$ cat src/rtl/svc_rv_ext_fp_csr.sv
// RV32F fflags/frm/fcsr CSR block: combinational reads, state updates on the next clk; never stalls.
// Optional mstatus.FS dirty tracking built when SVC_RV_EXT_FP_FS_TRACK_EN is defined.
module svc_rv_ext_fp_csr (
  input  logic        clk,
  input  logic        rst_n,
  input  logic        ex_result_valid,
  input  logic [4:0]  ex_fflags,
  input  logic        ex_retire,
  input  logic        ex_fp_wr,
  input  logic        csr_valid,
  input  logic [11:0] csr_addr,
  input  logic [1:0]  csr_op,
  input  logic        csr_wr_en,
  input  logic [31:0] csr_wdata,
  output logic        csr_hit,
  output logic [31:0] csr_rdata,
  output logic [2:0]  frm_csr,
  output logic        frm_invalid,
  output logic [4:0]  fflags,
  input  logic        mstatus_fs_wr,
  input  logic [1:0]  mstatus_fs_wdata,
  output logic [1:0]  fs_state
);

  logic [4:0]  fflags_q, fflags_d;
  logic [2:0]  frm_q, frm_d;
  logic        accruing;
  logic [4:0]  flags_view;
  logic        sel_fflags, sel_frm, sel_fcsr;
  logic        csr_wr, fflags_wr, frm_wr;
  logic [31:0] new_val;

  assign accruing   = ex_result_valid && ex_retire;
  // The retiring FP op is older than the CSR instruction, so reads see its flags.
  assign flags_view = fflags_q | (accruing ? ex_fflags : 5'd0);

  assign sel_fflags = (csr_addr == 12'h001);
  assign sel_frm    = (csr_addr == 12'h002);
  assign sel_fcsr   = (csr_addr == 12'h003);
  assign csr_hit    = csr_valid && (sel_fflags || sel_frm || sel_fcsr);

  always_comb begin
    csr_rdata = 32'd0;
    if (csr_hit) begin
      if (sel_fflags)   csr_rdata = {27'd0, flags_view};
      else if (sel_frm) csr_rdata = {29'd0, frm_q};
      else              csr_rdata = {24'd0, frm_q, flags_view};
    end
  end

  always_comb begin
    new_val = csr_rdata;
    case (csr_op)
      2'b01:   new_val = csr_wdata;
      2'b10:   new_val = csr_rdata | csr_wdata;
      2'b11:   new_val = csr_rdata & ~csr_wdata;
      default: new_val = csr_rdata;
    endcase
  end

  assign csr_wr    = csr_hit && csr_wr_en && (csr_op != 2'b00);
  assign fflags_wr = csr_wr && (sel_fflags || sel_fcsr);
  assign frm_wr    = csr_wr && (sel_frm || sel_fcsr);

  // A CSR write already folds in same-cycle accrual through the old view.
  always_comb begin
    fflags_d = fflags_q;
    if (fflags_wr)     fflags_d = new_val[4:0];
    else if (accruing) fflags_d = flags_view;
  end

  always_comb begin
    frm_d = frm_q;
    if (csr_wr && sel_frm)       frm_d = new_val[2:0];
    else if (csr_wr && sel_fcsr) frm_d = new_val[7:5];
  end

  always_ff @(posedge clk or negedge rst_n) begin
    if (!rst_n) begin
      fflags_q <= 5'd0;
      frm_q    <= 3'd0;
    end else begin
      fflags_q <= fflags_d;
      frm_q    <= frm_d;
    end
  end

  assign fflags      = fflags_q;
  assign frm_csr     = frm_q;
  assign frm_invalid = (frm_q >= 3'd5);

  logic [23:0] unused_new_hi;
  assign unused_new_hi = new_val[31:8];

`ifdef SVC_RV_EXT_FP_FS_TRACK_EN
  typedef enum logic [1:0] {
    FS_OFF     = 2'b00,
    FS_INITIAL = 2'b01,
    FS_CLEAN   = 2'b10,
    FS_DIRTY   = 2'b11
  } fs_e;

  fs_e  fs_q, fs_d;
  logic hw_dirty;

  assign hw_dirty = (accruing && (|ex_fflags)) || (accruing && ex_fp_wr)
                  || fflags_wr || frm_wr;

  // Off is sticky against hardware activity; only an mstatus write leaves it.
  always_comb begin
    fs_d = fs_q;
    if (mstatus_fs_wr) begin
      if (hw_dirty && (mstatus_fs_wdata != 2'b00)) fs_d = FS_DIRTY;
      else                                         fs_d = fs_e'(mstatus_fs_wdata);
    end else if (hw_dirty && (fs_q != FS_OFF)) begin
      fs_d = FS_DIRTY;
    end
  end

  always_ff @(posedge clk or negedge rst_n) begin
    if (!rst_n) fs_q <= FS_INITIAL;
    else        fs_q <= fs_d;
  end

  assign fs_state = fs_q;
`else
  logic unused_fs;
  assign unused_fs = &{1'b0, mstatus_fs_wr, mstatus_fs_wdata, ex_fp_wr};
  assign fs_state  = 2'b11;
`endif

endmodule

$ cat config.mk
export PLATFORM = asap7
export DESIGN_NAME = svc_rv_ext_fp_csr
export DESIGN_NICKNAME = d
export VERILOG_FILES = /design/src/rtl/svc_rv_ext_fp_csr.sv
export SDC_FILE = /design/constraint.sdc
export NUM_CORES = 1
export LEC_CHECK = 0
export ABC_AREA = 0
export BUFFER_PORTS_ARGS = -buffer_cell BUFx4_ASAP7_75t_R
export CAP_MARGIN = 10
export CELL_PAD_IN_SITES_DETAIL_PLACEMENT = 1
export CELL_PAD_IN_SITES_GLOBAL_PLACEMENT = 1
export CORE_UTILIZATION = 29
export CORNER = WC
export CTS_BUF_LIST = BUFx4_ASAP7_75t_R BUFx8_ASAP7_75t_R
export CTS_CLUSTER_DIAMETER = 15
export DETAILED_ROUTE_END_ITERATION = 6
export PLACE_DENSITY = 0.95
export SLEW_MARGIN = 20
export SYNTH_ARGS = -nofsm -noshare
export SYNTH_HDL_FRONTEND = slang
export SYNTH_SLANG_ARGS = --single-unit
$ cat constraint.sdc
# times in ps, capacitances in fF
create_clock -name clk -period 740 [get_ports clk]
set_input_delay 74 -clock clk [delete_from_list [all_inputs] [get_ports clk]]
set_output_delay 74 -clock clk [all_outputs]
set_load 3 [all_outputs]
$ cat asap7_excerpts/config.mk
# From asap7/config.mk (excerpt)
# The design's config.mk overrides what is set with ?=.
export DONT_USE_CELLS          = *x1p*_ASAP7* *xp*_ASAP7*
export DONT_USE_CELLS          += SDF* ICG*
export PLACE_DENSITY ?= 0.60
export MIN_ROUTING_LAYER       ?= M2
export MIN_CLK_ROUTING_LAYER   ?= M4
export MAX_ROUTING_LAYER       ?= M7
$ cat asap7_excerpts/tech.lef
# From asap7/lef/asap7_tech_1x_201209.lef (excerpt)
LAYER M1
  TYPE ROUTING ;
  DIRECTION VERTICAL ;
  PITCH 0.036 ;
  WIDTH 0.018 ;
END M1
LAYER M2
  TYPE ROUTING ;
  DIRECTION HORIZONTAL ;
  WIDTH 0.018 ;
  PITCH 0.045 0.036 ;
END M2
LAYER M3
  TYPE ROUTING ;
  DIRECTION VERTICAL ;
  PITCH 0.036 ;
  WIDTH 0.018 ;
END M3
LAYER M4
  TYPE ROUTING ;
  DIRECTION HORIZONTAL ;
  PITCH 0.048 ;
  WIDTH 0.024 ;
END M4
LAYER M5
  TYPE ROUTING ;
  DIRECTION VERTICAL ;
  PITCH 0.048 ;
  WIDTH 0.024 ;
END M5
LAYER M6
  TYPE ROUTING ;
  DIRECTION HORIZONTAL ;
  PITCH 0.064 ;
  WIDTH 0.032 ;
END M6
LAYER M7
  TYPE ROUTING ;
  DIRECTION VERTICAL ;
  PITCH 0.064 ;
  WIDTH 0.032 ;
  TYPE ROUTING ;
  DIRECTION VERTICAL ;
END M7
# From asap7/lef/asap7sc7p5t_28_R_1x_220121a.lef (excerpt)
SITE asap7sc7p5t
  CLASS CORE ;
  SIZE 0.054 BY 0.270 ;
END asap7sc7p5t
$ cat asap7_excerpts/setRC.tcl
# From asap7/setRC.tcl (excerpt)
# Resistance in kohm and capacitance in fF, per um of wire. Final timing uses extracted values instead.
set_layer_rc -layer M2 -resistance 4.62311E-02 -capacitance 1.84542E-01
set_layer_rc -layer M3 -resistance 3.63251E-02 -capacitance 1.53955E-01
set_layer_rc -layer M4 -resistance 2.03083E-02 -capacitance 1.89434E-01
set_layer_rc -layer M5 -resistance 1.93005E-02 -capacitance 1.71593E-01
set_layer_rc -layer M6 -resistance 1.18619E-02 -capacitance 1.76146E-01
set_layer_rc -layer M7 -resistance 1.25311E-02 -capacitance 1.47030E-01
set_wire_rc -signal -resistance 3.23151E-02 -capacitance 1.73323E-01
set_wire_rc -clock -resistance 5.13971E-02 -capacitance 1.44549E-01
$ cat asap7_excerpts/cells.lib
/* Excerpt of the cell library that the flow read, with its values unchanged. It holds, for a
   selection of cell families, the type with the most total area after synthesis of the first run.
   Some cells of the worst setup path after layout of the first run are included. Delay tables are
   given for some arcs of that path, cut to the rows and columns near its slews and loads. All files
   have the units and conditions of the first. Other cells, attributes and tables are omitted. */
/* asap7/lib/NLDM/asap7sc7p5t_INVBUF_RVT_SS_nldm_220122.lib.gz */
library (asap7sc7p5t_INVBUF_RVT_SS_nldm_211120) {
  delay_model : table_lookup;
  capacitive_load_unit (1,ff);
  leakage_power_unit : "1pW";
  time_unit : "1ps";
  voltage_unit : "1V";
  nom_temperature : 100;
  nom_voltage : 0.63;
  operating_conditions (PVT_0P63V_100C) {
    process : 1;
    temperature : 100;
    voltage : 0.63;
  }
  lu_table_template (delay_template_7x7_x1) {
    variable_1 : input_net_transition;
    variable_2 : total_output_net_capacitance;
  }
  cell (BUFx2_ASAP7_75t_R) {
    area : 0.0729;
    leakage_power () {
      value : 1885.9;
    }
    pin (Y) {
      direction : output;
      function : "A";
    }
    pin (A) {
      direction : input;
      capacitance : 0.5065;
    }
  }
  cell (BUFx4_ASAP7_75t_R) {
    area : 0.10206;
    pin (Y) {
      direction : output;
      function : "A";
      timing () {
        related_pin : "A";
        timing_sense : positive_unate;
        timing_type : combinational;
        cell_fall (delay_template_7x7_x1) {
          index_1 ("5, 10");
          index_2 ("2.88, 5.76");
          values ( \
            "39.754, 45.3062", \
            "41.3493, 46.899" \
          );
        }
      }
    }
    pin (A) {
      direction : input;
      capacitance : 0.511385;
    }
  }
}
/* asap7/lib/NLDM/asap7sc7p5t_OA_RVT_SS_nldm_211120.lib.gz */
library (asap7sc7p5t_OA_RVT_SS_nldm_211120) {
  cell (OA21x2_ASAP7_75t_R) {
    area : 0.10206;
    leakage_power () {
      value : 2495.68;
    }
    pin (Y) {
      direction : output;
      function : "(A1 * B) + (A2 * B)";
    }
    pin (A1) {
      direction : input;
      capacitance : 0.513005;
    }
    pin (A2) {
      direction : input;
      capacitance : 0.542924;
    }
    pin (B) {
      direction : input;
      capacitance : 0.531608;
    }
  }
}
/* asap7/lib/NLDM/asap7sc7p5t_SEQ_RVT_SS_nldm_220123.lib */
library (asap7sc7p5t_SEQ_RVT_SS_nldm_220123) {
  cell (DFFASRHQNx1_ASAP7_75t_R) {
    area : 0.37908;
    leakage_power () {
      value : 4004.39;
    }
    pin (QN) {
      direction : output;
      function : "IQN";
    }
    pin (CLK) {
      direction : input;
      capacitance : 0.433982;
    }
    pin (D) {
      direction : input;
      capacitance : 0.527811;
    }
    pin (RESETN) {
      direction : input;
      capacitance : 0.704025;
    }
    pin (SETN) {
      direction : input;
      capacitance : 1.02641;
    }
    ff (IQN,IQNN) {
      clear : "!SETN";
      clocked_on : "CLK";
      next_state : "!D";
      preset : "!RESETN";
    }
  }
}
/* asap7/lib/NLDM/asap7sc7p5t_SIMPLE_RVT_SS_nldm_211120.lib.gz */
library (asap7sc7p5t_SIMPLE_RVT_SS_nldm_211120) {
  lu_table_template (delay_template_7x7_x1) {
    variable_1 : input_net_transition;
    variable_2 : total_output_net_capacitance;
  }
  cell (AND3x1_ASAP7_75t_R) {
    area : 0.08748;
    leakage_power () {
      value : 1507.8;
    }
    pin (Y) {
      direction : output;
      function : "(A * B * C)";
      timing () {
        related_pin : "C";
        timing_sense : positive_unate;
        timing_type : combinational;
        cell_rise (delay_template_7x7_x1) {
          index_1 ("40, 80, 160");
          index_2 ("0.72, 1.44");
          values ( \
            "41.2338, 47.1267", \
            "47.3412, 53.3992", \
            "56.6691, 63.0106" \
          );
        }
      }
    }
    pin (A) {
      direction : input;
      capacitance : 0.548668;
    }
    pin (B) {
      direction : input;
      capacitance : 0.511133;
    }
    pin (C) {
      direction : input;
      capacitance : 0.510343;
    }
  }
  cell (NAND2x1_ASAP7_75t_R) {
    area : 0.08748;
    leakage_power () {
      value : 1019.9;
    }
    pin (Y) {
      direction : output;
      function : "(!A) + (!B)";
      timing () {
        related_pin : "A";
        timing_sense : negative_unate;
        timing_type : combinational;
        cell_rise (delay_template_7x7_x1) {
          index_1 ("80, 160");
          index_2 ("0.72, 1.44");
          values ( \
            "36.5192, 44.0199", \
            "49.6106, 59.9014" \
          );
        }
      }
    }
    pin (A) {
      direction : input;
      capacitance : 0.924899;
    }
    pin (B) {
      direction : input;
      capacitance : 0.924444;
    }
  }
  cell (OR4x1_ASAP7_75t_R) {
    area : 0.10206;
    pin (Y) {
      direction : output;
      function : "(A) + (B) + (C) + (D)";
      timing () {
        related_pin : "D";
        timing_sense : positive_unate;
        timing_type : combinational;
        cell_fall (delay_template_7x7_x1) {
          index_1 ("10, 20");
          index_2 ("0.72, 1.44, 2.88, 5.76");
          values ( \
            "57.9101, 64.2198, 74.318, 91.0416", \
            "59.705, 66.0229, 76.118, 92.8381" \
          );
        }
      }
    }
    pin (A) {
      direction : input;
      capacitance : 0.553988;
    }
    pin (B) {
      direction : input;
      capacitance : 0.50988;
    }
    pin (C) {
      direction : input;
      capacitance : 0.505853;
    }
    pin (D) {
      direction : input;
      capacitance : 0.524946;
    }
  }
  cell (OR5x1_ASAP7_75t_R) {
    area : 0.11664;
    pin (Y) {
      direction : output;
      function : "(A) + (B) + (C) + (D) + (E)";
      timing () {
        related_pin : "D";
        timing_sense : positive_unate;
        timing_type : combinational;
        cell_fall (delay_template_7x7_x1) {
          index_1 ("40, 80");
          index_2 ("5.76, 11.52");
          values ( \
            "112.245, 143.154", \
            "117.873, 148.839" \
          );
        }
      }
    }
    pin (A) {
      direction : input;
      capacitance : 0.483058;
    }
    pin (B) {
      direction : input;
      capacitance : 0.434739;
    }
    pin (C) {
      direction : input;
      capacitance : 0.433194;
    }
    pin (D) {
      direction : input;
      capacitance : 0.434474;
    }
    pin (E) {
      direction : input;
      capacitance : 0.47167;
    }
  }
}
== Word-level counts from Yosys, hierarchy flattened ==
Cells that the tools add are included.

* Flip-flop bits (word level): 8
* Input port bits: 61
* Output and inout port bits: 44

* Order comparisons: 1
* Equal/unequal tests: 6
* Mux-type cells: 9
* Bitwise logic cells: 4
* Reductions and logical operators: 13

{| class="wikitable"
|+ Operators by type and width
! operator !! count
|-
| 12-bit by 2-bit equality test with 1-bit output, second input constant || 2
|-
| 8-bit 2-to-1 mux || 3
|-
| 8-bit case mux with 3 select lines || 1
|-
| 5-bit 2-to-1 mux || 3
|-
| 12-bit by 1-bit equality test with 1-bit output, second input constant || 1
|-
| 8-bit bitwise AND || 1
|-
| 8-bit inverter || 1
|-
| 8-bit OR || 1
|-
| 1-bit logical AND || 7
|-
| 3-bit 2-to-1 mux || 2
|-
| 2-bit nonzero test || 3
|-
| 5-bit OR || 1
|-
| 2-bit equality test, second input constant || 2
|-
| 3-bit >= comparator, second input constant || 1
|-
| 1-bit logical OR || 3
|-
| 2-bit by 1-bit equality test with 1-bit output, second input constant || 1
|}

== Depth between registers and ports, before layout ==
Gate-level depths: netlist of the first run.

* Word-level depth: 10
* Gate-level depth with buffers: 7
* Mapped depth without buffers: 5

== Worst setup path after synthesis of the first run ==
No wires, ideal clock.

* Path kind: in2out
* Start point: in csr_addr[9]
* End point: out csr_rdata[0]
* Arrival time: 345.7 ps
* Slack: 320.3 ps
* Cell stages on the path: 5
* Path buffers: 1
* Cell sequence: OR4x1 -> OR5x1 -> BUFx3 -> NAND2x1 -> AND3x1

* Word-level cells in the longest chain between the ends: 5
* Elaborated cells on any way between the ends: 9
* Classes of those cells: 3 x eq/ne; 3 x mux; 3 x reduce/logical

{| class="wikitable"
|+ Ends and longest elaborated chain
! element !! line !! source
|-
| start: declaration || 11 || <nowiki>input logic [11:0] csr_addr,</nowiki>
|-
| 12-bit by 1-bit equality test with 1-bit output / 12-bit by 2-bit equality test with 1-bit output (equally long branches) || 37, 38 ||
|-
| 1-bit logical OR (2 in series) || 40 || <nowiki>assign csr_hit = csr_valid && (sel_fflags || sel_frm || sel_fcsr);</nowiki>
|-
| 1-bit logical AND || 40 ||
|-
| 8-bit 2-to-1 mux * || 44 || <nowiki>if (csr_hit) begin</nowiki>
|-
| end: declaration || 16 || <nowiki>output logic [31:0] csr_rdata,</nowiki>
|}

Mark *: on every way between the ends. The rest lies on a longest branch, timed or not.

== Worst setup path after layout of the first run ==
Ends and elaborated chain as after synthesis.

== Use of the excerpt's cells after synthesis of the first run ==
{| class="wikitable"
|+ Instances and area
! cell !! count !! total area (um2)
|-
| DFFASRHQNx1 || 8 || 3.033
|-
| BUFx2 || 30 || 2.187
|-
| NAND2x1 || 13 || 1.137
|-
| OA21x2 || 9 || 0.919
|-
| AND3x1 || 9 || 0.787
|-
| OR4x1 || 6 || 0.612
|-
| OR5x1 || 2 || 0.233
|-
| other types (20) || 66 || 6.167
|-
| total || 143 || 15.076
|}

== Slew, load and delay along the final worst setup path of the first run ==
Extracted parasitics: loads include the wires, and delays are computed at the effective capacitance, not at the whole load.

* Path kind: in2out
* Input arrival: 74.0 ps

{| class="wikitable"
|+ Arc by arc
! cell !! pins !! edge in and out !! wire delay to the input (ps) !! slew at the input (ps) !! output load (fF) !! arc delay (ps)
|-
| BUFx4 || A -> Y || fall -> fall || 0.0 || 0.1 || 0.56 || 33.7
|-
| OR4x1 || D -> Y || fall -> fall || 0.0 || 14.8 || 2.85 || 74.8
|-
| OR5x1 || D -> Y || fall -> fall || 0.4 || 44.8 || 8.62 || 127.4
|-
| NAND2x1 || A -> Y || fall -> rise || 1.7 || 110.2 || 1.25 || 47.8
|-
| AND3x1 || C -> Y || rise -> rise || 0.1 || 51.2 || 0.96 || 44.8
|-
| BUFx4 || A -> Y || rise -> rise || 0.1 || 23.7 || 3.23 || 40.9
|}

* Arrival time: 446.2 ps
* Data required time: 666.0 ps
* Slack: 219.8 ps

==> flow_summary.json, run 1 <==
{
  "path_max_fanout": 11,
  "globalplace.congestion": 0.491,
  "place_hpwl_um": 363,
  "syn_area_um2": 15.1,
  "nets": 259,
  "cts_sinks": 8,
  "crit_top_cell": "BUFx4",
  "cts_made_buffers": 3,
  "grt_first_pass_wirelength_um": 651,
  "worstSetupEndpointType": "primary output",
  "worstSetupStartpointType": "primary input",
  "critPathMaxStageDelay_ps": 127,
  "fin_crit_sh": 0.703,
  "cp_cell_sequence": "BUFx4 > OR4x1 > OR5x1 > NAND2x1 > AND3x1 > BUFx4",
  "synth_cell_types": 27,
  "cts_root_buf": "BUFx4",
  "viasPerCell": 5.71,
  "cts_buffer_depth": 2,
  "post_synth_inst_count": 143,
  "hp-class": "primary input to async pin",
  "diodes": 0,
  "p_leak_nw": 264,
  "netlist.area_leader.share": 0.201,
  "ant_nets": 0,
  "arrival_ps": 446,
  "area_delta_synth_final_pct": 39.2,
  "clk_pin_slew_ps": 19,
  "drc": 0,
  "port_buffers": 50,
  "rsz0062_at_grt": "no",
  "wl_per_cell_um": 1.64,
  "ys_seq_area_frac": 0.201,
  "hold_violations": 0,
  "post_cts_resized": 0,
  "p_total_mw": 0.0270,
  "synth-compound-area-share": 0.241,
  "drive_gt1_frac": 0.398,
  "grt_pass1_vias": 1454,
  "critPathKind": "primary input to primary output",
  "synthSimpleGateAreaFrac": 0.338,
  "yosys.area_share.xor_xnor": 0.0106,
  "wl_m2_um": 156,
  "vias": 1416,
  "die_area_um2": 84.8,
  "final_cell_mix": "BUFx4, TIELOx1, INVx1, NAND2x1, TIEHIx1",
  "status": "complete, no violations",
  "power_density_nw_per_um2": 1290,
  "holdBufCountCts": 0,
  "tightest_slew_ps": 136,
  "n_fill_cell": 363,
  "crit_slowest_cell": "OR5x1",
  "totalWireLength_um": 406,
  "synth_top_cells_by_area": "DFFASRHQNx1, BUFx2, NAND2x1",
  "rows": 26,
  "synth_comb_area_leader": "simple AND/OR/NAND/NOR gates",
  "r2r_slack_ps": 438,
  "drt_pass1_iterations": 2,
  "cts_tree": "built",
  "ios": 105,
  "slew_viol_final": 0,
  "fin_tns_setup_ps": 0,
  "ys_seq_elements": 8,
  "layout_commonest_cell": "BUFx4",
  "layout_min_cycle_time_ps": 520,
  "start_util": 0.299,
  "core_area_um2": 50.4,
  "ir_drop_uv": 319,
  "yosysTopAreaCell": "DFFASRHQNx1",
  "grt_usage": 0.0594,
  "htreeDepth": 1,
  "grt_max_degree": 13,
  "die_h_um": 9.21,
  "yosysWarnings": 1,
  "fmax_mhz": 1920,
  "cap_viol_max_count": 0,
  "clock_latency_ps": 65,
  "post-cts-setup-buffers": 0,
  "crit_required_ps": 666,
  "avgSynthCellArea_um2": 0.105,
  "setup_viol": 0,
  "dr_wl_m4_um": 43,
  "fin_skew_ps": 2.08,
  "drt-initial-drc-count": 33,
  "max-slew-margin-rel": 0.574,
  "die-width_um": 9.21,
  "wl_m3_um": 180,
  "gr-total-overflow": 0,
  "synth_fa_ha_area_frac": 0
}
-- path summary, 6_finish.rpt --
check / from / end / cells past startpoint
worst max-delay path: csr_addr[9] / csr_rdata[0] / 6
min in group clk: csr_wdata[3] / fflags[3] / 2
max in group asynchronous: rst_n / fflags[3] / 1
worst min register to register: fflags[2] / fflags[2] / 4
worst max register to register: frm_csr[0] / frm_csr[0] / 4
worst min-delay path: rst_n / fflags[1] / 1
-- critical path: cells and delay by family --
family / cells / cell delay, ps
simple gates: 4 / 295
buf+inv: 2 / 75
-- cell families (layout without fill, tap and decap cells) --
group,Yosys count,after routing
flops,8,8
other cells,2,34
simple gates,55,55
xor+xnor,1,1
compound gates,30,30
buf+inv,47,68
-- report_power, final --
group | switching [mW] | internal, mW
Clock | 0.00312 | 0.00566
Sequential | 0.0000121 | 0.00790
Combinational | 0.00563 | 0.00440
Total | 0.00876 | 0.0180
-- final cells by class --
cell class                      instances  area, µm²  area share
Multi-Input combinational cell         86       8.88       0.423
Timing Repair Buffer                   50       5.10       0.243
Sequential cell                         8       3.03       0.145
Tap cell                               52       1.52      0.0723
Tie cell                               34       1.49      0.0709
Inverter                               15      0.656      0.0313
Clock buffer                            3      0.306      0.0146
-- through the flow --
step	utilization	worst slack [ps]	cells	instance area (µm²)	hold WS, ps
after floorplan	-	320	175	16.5	45.8
after global placement	0.410	224	245	20.7	79.2
after detailed placement	0.410	224	245	20.7	79.3
after CTS	0.416	223	248	21.0	8.88
after global routing	0.416	215	248	21.0	7.78
final	0.416	220	248	21.0	8.99
-- registers in the layout, summed over array words and instances, names as in the netlist --
| name | flops |
|---|---|
| fflags | 5 |
| frm_csr | 3 |
-- cells in the mapped netlist, drive strengths merged --
cell        n
OA211       1
AND5        2
AND2        5
AO221       2
TIEHI       1
AO211       2
AOI221      1
OA21        9
TIELO       1
XOR2        1
INV        15
NOR2        5
OR4         6
BUF        32
AOI21       5
AND3        9
AND4        5
AO32        5
NAND2      13
OR5         2
OR2         7
DFFASRHQN   8
AO21        4
OR3         1
OAI21       1
-- per-layer routing --
| metal | vias to the layer above | global-route usage | part of all wire |
|---|---|---|---|
| M2 | 728 | 0.119 | 0.38 |
| M4 | 35 | 0.0304 | 0.11 |
| M3 | 108 | 0.113 | 0.44 |
| M6 | 0 | 0 | 0 |
| M7 | - | 0 | 0 |
| M1 | 545 | - | - |
| M5 | 0 | 0.0288 | 0.064 |
No activity file was read; power rests on OpenSTA's default activity.
==> run 2: changes to the inputs <==
CORE_UTILIZATION = 25   (was 29)
PLACE_DENSITY = 0.89   (was 0.95)
clock period = 440 ps   (was 740 ps; I/O delays follow)
==> flow_summary.json, run 2 (synthesis gave the netlist of run 1 again) <==
{
  "viasPerCell": 5.39,
  "rows": 28,
  "critical_path_buf_inv_count": 3,
  "cap_viol_max_count": 0,
  "fin_skew_ps": 1.68,
  "final_cell_mix": "BUFx4, TIELOx1, INVx1, NAND2x1, TIEHIx1",
  "start_util": 0.258,
  "power_density_nw_per_um2": 2110,
  "gr-total-overflow": 0,
  "dr_wl_m4_um": 43,
  "grt_pass1_vias": 1430,
  "p_leak_nw": 276,
  "drc": 0,
  "post_cts_resized": 0,
  "hold_violations": 0,
  "cts_buffer_depth": 2,
  "fin_crit_sh": 0.962,
  "cts_tree": "built",
  "crit_required_ps": 396,
  "place_hpwl_um": 370,
  "nets": 265,
  "area_delta_synth_final_pct": 43.3,
  "vias": 1391,
  "globalplace.congestion": 0.511,
  "max-slew-margin-rel": 0.750,
  "slew_viol_final": 0,
  "layout_min_cycle_time_ps": 423,
  "crit_top_cell": "BUFx4",
  "reg2reg_depth": 4,
  "ios": 105,
  "status": "complete, no violations",
  "fmax_mhz": 2360,
  "ant_nets": 0,
  "core_area_um2": 58.4,
  "wl_per_cell_um": 1.59,
  "arrival_ps": 379,
  "die_h_um": 9.77,
  "drt-initial-drc-count": 35,
  "fin_tns_setup_ps": 0,
  "grt_usage": 0.0526,
  "place_area_um2": 21.2,
  "grt_max_degree": 13,
  "setup_viol": 0,
  "stdcell_count": 258,
  "cp_top_family": "simple AND/OR/NAND/NOR gates",
  "port_buffers": 50,
  "hp-class": "primary input to async pin",
  "clk_pin_slew_ps": 18,
  "diodes": 0,
  "clock_latency_ps": 65,
  "wl_m3_um": 175,
  "drt_pass1_iterations": 3,
  "final_util": 0.370,
  "wl_m2_um": 155,
  "grt_first_pass_wirelength_um": 649,
  "r2r_slack_ps": 141,
  "htreeDepth": 1,
  "totalWireLength_um": 409,
  "die_area_um2": 95.4,
  "dp.cells": 254,
  "worstSetupEndpointType": "primary output",
  "holdWs_ps": 2.36,
  "cts_root_buf": "BUFx4",
  "cp_cell_sequence": "BUFx4 > OR4x1 > OR5x1 > BUFx6f > AND3x1 > AND2x2 > BUFx4",
  "rr_endpoint": "frm_csr[1]",
  "r2r_start": "frm_csr[1]",
  "fin_area_um2": 21.6,
  "cts_sinks": 8,
  "die-width_um": 9.77,
  "tightest_slew_ps": 80.1,
  "rsz0062_at_grt": "no",
  "cts_made_buffers": 3,
  "worstSetupStartpointType": "primary input",
  "largest_reg_flops": 5,
  "critPathKind": "primary input to primary output",
  "crit_slowest_cell": "OR5x1",
  "drive_gt1_frac": 0.416,
  "ir_drop_uv": 356,
  "critPathMaxStageDelay_ps": 80,
  "path_max_fanout": 11,
  "layout_commonest_cell": "BUFx4"
}
==> run 2: area by class of cell <==
type / count / area [µm²]
tap: 56 / 1.63
fill: 420 / 36.8
inverter: 15 / 0.656
tie: 34 / 1.49
timing repair buffer: 56 / 5.61
clock buffer: 3 / 0.306
sequential: 8 / 3.03
multi-input combinational: 86 / 8.88
==> run 2: how the worst max path moves through the flow <==
stage,start,slack [ps],cells past startpoint,to
after floorplan,csr_addr[9],61,6,frm_csr[1]
after global placement,csr_addr[9],17,7,csr_rdata[4]
after detailed placement,csr_addr[9],18,7,csr_rdata[4]
after CTS,csr_addr[9],17,7,csr_rdata[4]
after global routing,csr_addr[9],6,7,csr_rdata[4]
final,csr_addr[9],17,7,csr_rdata[4]
==> run 2: through the flow <==
stage,total power [mW],worst slack [ps]
6_report,0.0455,16.8
5_1_grt,0.0471,6.38
4_1_cts,0.0455,16.8
3_5_place_dp,0.0307,17.6
3_3_place_gp,0.0305,17.0
2_1_floorplan,0.0260,61.5
==> run 2: power breakdown <==
group,switching (mW),internal [mW],leakage (nW)
combinational,0.00950,0.00758,249
sequential,0.0000202,0.0133,22.2
clock,0.00536,0.00952,4.95
==> run 2: timing repair <==
item | CTS | global route
hold buffers | 1 | 0
endpoints found under the hold margin | 8 | 0
setup buffers | 0 | 0
==> run 2: routing by layer <==
metal	up-vias	global-route usage
M4	36	0.0186
M6	2	0
M3	103	0.0951
M7	-	0
M1	557	-
M5	4	0.0347
M2	689	0.111
